<file path="src/rtl/mem_arbiter.sv">
// Arbiter sharing one memory port between instruction fetch (read-only) and data (r/w).
// The grant is registered; memory drive and response forwarding are combinational from it.
module mem_arbiter #(
  parameter int PRIORITY = 0,
  parameter int TIMEOUT  = 0
) (
  input  logic       clk,
  input  logic       rst,
  input  logic       i_read,
  input  logic [7:0] i_addr,
  output logic       i_resp,
  output logic [7:0] i_rdata,
  input  logic       d_read,
  input  logic       d_write,
  input  logic [7:0] d_addr,
  input  logic [7:0] d_wdata,
  output logic       d_resp,
  output logic [7:0] d_rdata,
  output logic       mem_read,
  output logic       mem_write,
  output logic [7:0] mem_addr,
  output logic [7:0] mem_wdata,
  input  logic       mem_resp,
  input  logic [7:0] mem_rdata,
  output logic [1:0] grant,
  output logic       timeout_err
);

  // Encoding doubles as the grant status value.
  typedef enum logic [1:0] {IDLE = 2'b00, SERVE_I = 2'b01, SERVE_D = 2'b10} state_e;

  localparam logic       LAST_I = 1'b0;
  localparam logic       LAST_D = 1'b1;
  localparam logic [7:0] TO_M1  = 8'((TIMEOUT > 0) ? TIMEOUT - 1 : 0);

  state_e     state_q, state_d;
  logic       last_q, last_d;
  logic [7:0] cnt_q, cnt_d;
  logic       terr_q, terr_d;

  logic i_req, d_req, gnt_i, gnt_d, req_g, wd_fire;

  always_comb begin
    i_req   = i_read;
    d_req   = d_read | d_write;
    gnt_i   = (state_q == SERVE_I);
    gnt_d   = (state_q == SERVE_D);
    req_g   = gnt_i ? i_req : (gnt_d ? d_req : 1'b0);
    // An aborted request (dropped before resp) never trips the watchdog.
    wd_fire = (TIMEOUT > 0) && (gnt_i || gnt_d) && req_g && !mem_resp && (cnt_q == TO_M1);
  end

  always_comb begin
    state_d = state_q;
    last_d  = last_q;
    cnt_d   = cnt_q;
    terr_d  = 1'b0;
    case (state_q)
      IDLE: begin
        cnt_d = 8'd0;
        if (i_req && d_req)
          state_d = ((PRIORITY != 0) || (last_q == LAST_I)) ? SERVE_D : SERVE_I;
        else if (i_req)
          state_d = SERVE_I;
        else if (d_req)
          state_d = SERVE_D;
      end
      SERVE_I, SERVE_D: begin
        if (mem_resp) begin
          state_d = IDLE;
          last_d  = gnt_d ? LAST_D : LAST_I;
          cnt_d   = 8'd0;
        end else if (!req_g) begin
          state_d = IDLE;
          cnt_d   = 8'd0;
        end else if (wd_fire) begin
          state_d = IDLE;
          last_d  = gnt_d ? LAST_D : LAST_I;
          cnt_d   = 8'd0;
          terr_d  = 1'b1;
        end else if (cnt_q != 8'hFF) begin
          cnt_d = cnt_q + 8'd1;
        end
      end
      default: state_d = IDLE;
    endcase
  end

  always_ff @(posedge clk or posedge rst) begin
    if (rst) begin
      state_q <= IDLE;
      last_q  <= LAST_D;
      cnt_q   <= 8'd0;
      terr_q  <= 1'b0;
    end else begin
      state_q <= state_d;
      last_q  <= last_d;
      cnt_q   <= cnt_d;
      terr_q  <= terr_d;
    end
  end

  always_comb begin
    mem_read  = gnt_i ? i_read : (gnt_d ? (d_read & ~d_write) : 1'b0);
    mem_write = gnt_d & d_write;
    mem_addr  = gnt_i ? i_addr : (gnt_d ? d_addr : 8'd0);
    mem_wdata = gnt_d ? d_wdata : 8'd0;
    i_resp    = gnt_i & (mem_resp | wd_fire);
    d_resp    = gnt_d & (mem_resp | wd_fire);
    i_rdata   = (gnt_i && !wd_fire) ? mem_rdata : 8'd0;
    d_rdata   = (gnt_d && !wd_fire) ? mem_rdata : 8'd0;
  end

  assign grant       = state_q;
  assign timeout_err = terr_q;

endmodule

</file>
<file path="config.mk">
export PLATFORM = ihp-sg13g2
export DESIGN_NAME = mem_arbiter
export DESIGN_NICKNAME = d
export VERILOG_FILES = /design/src/rtl/mem_arbiter.sv
export SDC_FILE = /design/constraint.sdc
export NUM_CORES = 1
export LEC_CHECK = 0
export BUFFER_PORTS_ARGS = -buffer_cell sg13g2_buf_2
export CORE_AREA = 18 18 81 84
export DETAILED_ROUTE_END_ITERATION = 6
export DIE_AREA = 0 0 99 102
export SLEW_MARGIN = 20
export SYNTH_ARGS = -nofsm -noshare
export SYNTH_HDL_FRONTEND = slang
export SYNTH_SLANG_ARGS = --single-unit
export TNS_END_PERCENT = 10
</file>
<file path="constraint.sdc">
create_clock -name clk -period 1 [get_ports clk]
set_input_delay 0.2 -clock clk [delete_from_list [all_inputs] [get_ports clk]]
set_output_delay 0.2 -clock clk [all_outputs]
set_load 0.05 [all_outputs]
</file>
==> impl_results.md, run 1 <==
- Result of the run: complete, but fails checks
- Violated checks: setup timing
- CTS tree: built
- Data required, critical path: ~0.80 ns
- Max-cap violations: 0
- TritonCTS Buffers: 3
- Classification of the worst-slack hold path: input pin to register
- Critical path type: register to output pin
- Number of distinct library cells after synthesis: 17
- Placed Cells incl. Taps: between 100 and 150
- Hold Slack: approximately 0.25 ns
- Portion of the post-synthesis area used by sequential elements: 0.1825
- Max Fanout on Critical Path: 6
- Drt initial violations: between 40 and 50
- Core outline area: ~4000 um^2
- Routability-driven placement congestion ratio: approximately 0.55
- Maximum ir drop on the vdd rail: between 0.008 and 0.009 V
- Antenna-violating nets left: 0
- Static leakage power: between 150 and 200 nW
- Post-DR wirelength/cell: 26.82 um
- Combinational family with the most area after synthesis: simple AND/OR/NAND/NOR gates
- Sort of element at the start of the critical path: register
- Final setup violation count: 35
- Number of instances in the synthesized netlist: 69
- # fillers: 251
- Number of flip-flops and latches in the synthesized netlist: 3
- Transition at the pin with the smallest max-transition slack: between 0.1 and 0.15 ns
- Avg Vias per Cell: about 4.7
- Share of power burned in the clock network: 0.050
- Die height: 102 um
- Cell Pwr Density: ~1100 nW/um^2
- Synth area leader: and2_1
- Tap cell count: 0
- Worst setup margin: -0.09702 ns
- Number of levels in the clock H-tree: 1
- Wire length of the first global-routing pass: about 5800 um
- Signed area change from the synthesized netlist to the final layout: 133.8%
- Maximum clock path buffer count: 2
- Simple-Gate Fraction of Synth Area: 0.4101
- RSZ-0062 raised after global routing: true
- Switching Power: 1.022 mW
- Number of global-route vias before repair: 707
- Quantity of I/O buffers inserted on ports: between 70 and 80
- Arrival time of data at the critical path endpoint: ~0.90 ns
- Internal portion of total power: 1.035 mW
- Initial standard-cell utilization of the core: 0.2009
- Initial antenna violation count: 0
- Main area contributors after synthesis: and2_1 30%, dfrbpq_1 18%, a22oi_1 11%
- Setup WS pre-CTS: -0.007351 ns
- Final wirelength: 4131 um
- Final Skew: about 0.0009 ns
- Post-layout total power: approximately 2 mW
- Max Clock Freq: between 0.9 and 1 GHz
- Complex-gate fraction of the synthesized area: 0.1709
- Average cell area after synthesis: 11.68 um^2
- Clock sink total: 3
- Placement Cell Area: between 1000 and 1500 um^2
- Fraction of post-synthesis cell area in the top cell type by area: 0.3042
- Sequential power share: 0.120
- Clock root buffer: buf_2
- Count of hold buffers inserted by post-cts repair: 0
- Main flop type after synthesis: dfrbpq_1
- Number of diodes: 0
- CTS clock-pin slew for the worst setup and hold paths: 0.03 ns
- Area of the die: roughly 10000 um^2
- Number of vias after detailed routing: around 730
- Final hold vios: 0
- Layout Utilization: 0.4697
- Cell area after layout: ~1900 um^2
- CP Capture Type: output pin
- Switching portion of total power: 0.4969
- Die outline width: 99 um
- Clock latency at the later pin of the worst-skew pair: ~0.14 ns
- Layout Cells excl Fill: 154
- Fraction of synthesized cell area in xor and xnor cells: 0
- Synth Net Count: roughly 110
- Gate power share: 0.830
- Share of cells above drive strength 1: 0.6039
- DRC errors left: 0
- Global-route usage over all layers: 0.05507
- Library cell with the highest instance count after synthesis: and2_1
- Total standard cell area after synthesis: around 800 um^2
- Post-layout min period: between 1 and 1.5 ns
- Largest net degree at the start of global routing: 9
- Relative slew slack: 0.9453
- Pins over their fanout limit: 0
- Number of nets at the end of the flow: 193
- Number of max-slew violations in the final report: 0
- Total of warnings raised by yosys: 1
- Post-DP HPWL: approximately 3300 um
- Number of top-level pins: 77
- Setup TNS after final layout: -2.107 ns
- Detailed-router iteration count before antenna repair: 4
- Number of standard-cell rows in the floorplan: 17
- Cell types with the highest counts after synthesis: 27 x and2_1, 11 x inv_1, 8 x a22oi_1
- Congestion Overflow GR: 0
- Mux share of post-synthesis cell area: 0
- Final worst path period share: 1.097
path summary, 6_finish.rpt:
path                               start           to  slack, ns  cells after the start
worst max-delay path            grant[1]  mem_addr[3]       -0.1                      5
worst min-delay path            mem_resp     grant[0]       0.25                      2
worst max register to register  grant[1]     grant[1]       0.33                      4
worst min register to register    last_q     grant[0]       0.33                      1
max in group asynchronous            rst     grant[1]       0.67                      2
min in group asynchronous            rst     grant[0]       0.31                      2
flip-flops by register name, indices dropped and copies added, names as in the netlist:
| name | flops |
|---|---|
| last_q | 1 |
| grant | 2 |
layer usage:
metal	wire (um)	global-route usage	vias up
Metal5	0	0	-
Metal4	40	0	0
Metal3	1425	0.06057	10
Metal2	2665	0.1716	334
Metal1	-	-	387
power by group through the flow:
stage | combinational [mW] | clock, mW | sequential, mW
3_5_place_dp | 1.29 | 0 | 0.248
6_report | 1.71 | 0.103 | 0.246
3_3_place_gp | 1.28 | 0 | 0.246
2_1_floorplan | 0.960 | 0 | 0.303
5_1_grt | 1.78 | 0.113 | 0.251
4_1_cts | 1.67 | 0.104 | 0.247
cell families (layout without fill, tap and decap cells):
kind of cell / Yosys count / count (layout)
AO/OA/AOI/OAI: 13 / 13
AND/OR/NAND/NOR: 36 / 36
buffers and inverters: 16 / 101
other: 1 / 1
flip-flops: 3 / 3
cell type report:
class | instances | area (um^2) | area share
Tie cell | 1 | 7.258 | 0.003854
Clock buffer | 3 | 27.22 | 0.01445
Inverter | 11 | 61.69 | 0.03276
Timing Repair Buffer | 86 | 1159 | 0.6156
Clock inverter | 1 | 5.443 | 0.002890
Multi-Input combinational cell | 49 | 471.7 | 0.2505
Sequential cell | 3 | 150.6 | 0.07996
timing repair:
item	CTS	global route
pin swaps	2	1
endpoints found under the setup margin	32	36
gates resized for setup	54	5
setup buffers	2	0
cloned	0	0
critical path, stage by stage (launching register included):
cell	delay [ns]
dfrbpq_2	0.18
nor2b_2	0.17
buf_4	0.15
a22oi_1	0.09
inv_1	0.07
buf_8	0.10
layout by cell type, fill, tap and decap left out:
cell type	Yosys	layout
nor2_1	3	3
nand2b_1	1	1
inv_2	0	1
a221oi_1	1	1
o21ai_1	2	2
dfrbpq_1	3	1
a22oi_1	8	8
buf_4	0	12
buf_8	3	22
nor3_1	1	1
buf_2	0	52
inv_1	11	11
buf_1	1	3
dfrbpq_2	0	2
a21oi_1	2	2
and2_1	27	25
tielo	1	1
nand3b_1	1	1
nor2b_2	2	2
nand2_1	1	1
and2_2	0	2
Note: power is estimated with default switching activity, not from simulation.
==> run 2, diff against run 1 <==
--- a/config.mk
+++ b/config.mk
@@ -9,6 +9,7 @@
 export CORE_AREA = 18 18 81 84
 export DETAILED_ROUTE_END_ITERATION = 6
 export DIE_AREA = 0 0 99 102
+export REMOVE_ABC_BUFFERS = 1
 export SLEW_MARGIN = 20
 export SYNTH_ARGS = -nofsm -noshare
 export SYNTH_HDL_FRONTEND = slang
==> run 2 against run 1 <==
The run still ends with setup timing unresolved. Setup slack lost 0.041 ns. Count of clock-buffer cells in the layout unchanged. Critical path depth stayed put. Highest routed layer unchanged.
==> impl_results.md, run 2 (synthesis gave the netlist of run 1 again) <==
- Result of the run: complete, but fails checks
- Violated checks: setup timing
- Cell area after layout: between 1500 and 2000 um^2
- Detailed-router iteration count before antenna repair: 4
- Layout Utilization: 0.4914
- Switching Power: 1.026 mW
- Switching portion of total power: 0.4784
- Final setup violation count: 35
- Pins over their fanout limit: 0
- # fillers: ~240
- Relative slew slack: 0.9245
- Final Skew: 0.002478 ns
- Most frequent cell on the critical path: buf_8
- Transition at the pin with the smallest max-transition slack: around 0.19 ns
- Initial antenna violation count: 0
- Final worst path period share: 1.138
- Die outline width: a little under 100 um
- CTS tree: built
- Signed area change from the synthesized netlist to the final layout: 144.6%
- Number of nets at the end of the flow: ~190
- Multi-input logic area: 471.7 um^2
- Routability-driven placement congestion ratio: 0.4630
- Metal4 Wirelength: ~17 um
- Final hold vios: 0
- Maximum ir drop on the vdd rail: 0.004158 V
- Sort of element at the start of the critical path: register
- Critical path type: register to output pin
- Clock latency at the later pin of the worst-skew pair: about 0.14 ns
- Buffers & Inverters on Critical Path: 3
- Number of top-level pins: 77
- Maximum clock path buffer count: 2
- Sequential power share: 0.111
- Share of cells above drive strength 1: 0.5882
- Core outline area: ~4000 um^2
- Antenna-violating nets left: 0
- Post-layout min period: approximately 1.1 ns
- Final wirelength: 4006 um
- Avg Vias per Cell: approximately 4.7
- Placement Cell Area: roughly 1400 um^2
- Max-cap violations: 0
- Count of hold buffers inserted by post-cts repair: 0
- TritonCTS Buffers: 3
- DRC errors left: 0
- Quantity of I/O buffers inserted on ports: between 70 and 80
- Max Fanout on Critical Path: 7
- Arrival time of data at the critical path endpoint: roughly 0.94 ns
- Global-route usage over all layers: 0.04860
- Delay contributed by the slowest stage of the critical path: 0.21 ns
- Initial standard-cell utilization of the core: 0.2009
- Area taken by flip-flops and latches: around 150 um^2
- Gate power share: 0.841
- Post-DP HPWL: 3283 um
- Classification of the worst-slack hold path: input pin to register
- Leading cell type in the layout, fill and taps excluded: buf_2
- Clock root buffer: buf_2
- Largest net degree at the start of global routing: 9
- Number of max-slew violations in the final report: 0
- Number of levels in the clock H-tree: 1
- Max reg flops: 2
- Setup WS pre-CTS: about 0.016 ns
- Most frequent cells in the layout: 47 x buf_2, 30 x buf_8, 25 x and2_1
- Cell with the biggest individual delay on the critical path: nor2b_2
- Number of vias after detailed routing: 718
- Number of global-route vias before repair: a little over 700
- Worst setup margin: -0.1381 ns
- Cell Pwr Density: 1089 nW/um^2
- Static leakage power: 154.9 nW
- Drt initial violations: 21
- Die height: 102 um
- Total Metal3 wirelength after detailed routing: around 1700 um
- Dominant delay contributor by cell family on the critical path: buffers and inverters
- Number of standard-cell rows in the floorplan: 17
- CP Capture Type: output pin
- Clock sink total: 3
- Tap cell count: 0
- Worst-path cell chain: nor2b_2 -> buf_8 -> a22oi_1 -> inv_1 -> buf_8
- Number of diodes: 0
- Internal portion of total power: approximately 1.1 mW
- Post-DR wirelength/cell: approximately 26 um
- Wire length of the first global-routing pass: about 5300 um
- Congestion Overflow GR: 0
- CTS clock-pin slew for the worst setup and hold paths: about 0.030 ns
- Share of power burned in the clock network: 0.048
- Area of the die: 10100 um^2
- Data required, critical path: 0.80 ns
- Max Clock Freq: 0.8786 GHz
- RSZ-0062 raised after global routing: true
- Post-route Metal2 wirelength: 2309 um
## run 2: changes by cell type in the layout (fill, tap and decap cells not counted), sizes merged
cell,delta
buf,-1
## run 2: repair_timing
| action | 4_1_cts | 5_1_grt |
|---|---|---|
| gates resized for setup | 30 | 45 |
| setup endpoints to repair | 34 | 36 |
| setup buffers | 1 | 0 |
| pin swaps | 2 | 23 |
## run 2: metrics by stage
stage | std cells | hold slack, ns | TNS (ns) | power (mW)
4_1_cts | 153 | 0.2608 | -1.652 | 1.792
2_1_floorplan | 64 | 0.2865 | -7.599 | 1.099
3_5_place_dp | 148 | 0.3108 | 0 | 1.528
6_report | 153 | 0.2612 | -1.822 | 2.145
3_3_place_gp | 148 | 0.3106 | 0 | 1.514
5_1_grt | 153 | 0.2616 | -4.091 | 2.241
## run 2: power groups by stage
stage | registers, mW | clock network (mW) | logic [mW]
5_1_grt | 0.241 | 0.117 | 1.88
4_1_cts | 0.239 | 0.105 | 1.45
3_5_place_dp | 0.240 | 0 | 1.29
3_3_place_gp | 0.239 | 0 | 1.27
2_1_floorplan | 0.296 | 0 | 0.802
6_report | 0.239 | 0.102 | 1.80
## run 2: path summary, 6_finish.rpt
check,start,depth (start not counted),slack (ns),end
hold reg to reg,last_q,1,0.33,grant[0]
hold / removal,mem_resp,2,0.26,grant[0]
setup reg to reg,grant[1],4,0.32,grant[1]
max in group asynchronous,rst,2,0.67,grant[0]
setup / recovery,grant[1],5,-0.14,mem_addr[3]
min in group asynchronous,rst,2,0.30,last_q
## run 2: metal layers
metal	GRT usage	part of all wire	vias up
Metal4	0	0.0042	0
Metal1	-	-	385
Metal2	0.1222	0.58	327
Metal3	0.07655	0.42	6
Metal5	0	0	-
## run 2: worst reg2reg max path: cells and delay by family, from the launching register on
kind | cells | stage delay [ns]
AND/OR/NAND/NOR | 2 | 0.21
flip-flops | 1 | 0.18
buffers and inverters | 1 | 0.10
AO/OA/AOI/OAI | 1 | 0.07
## run 2: area by class of cell
cell class,instances,area share
multi-input cells,49,0.2394
repair buffers,85,0.6354
inverters,11,0.03039
clock inverters,1,0.002762
flip-flops and latches,3,0.07459
clock buffers,3,0.01381
tie cells,1,0.003683
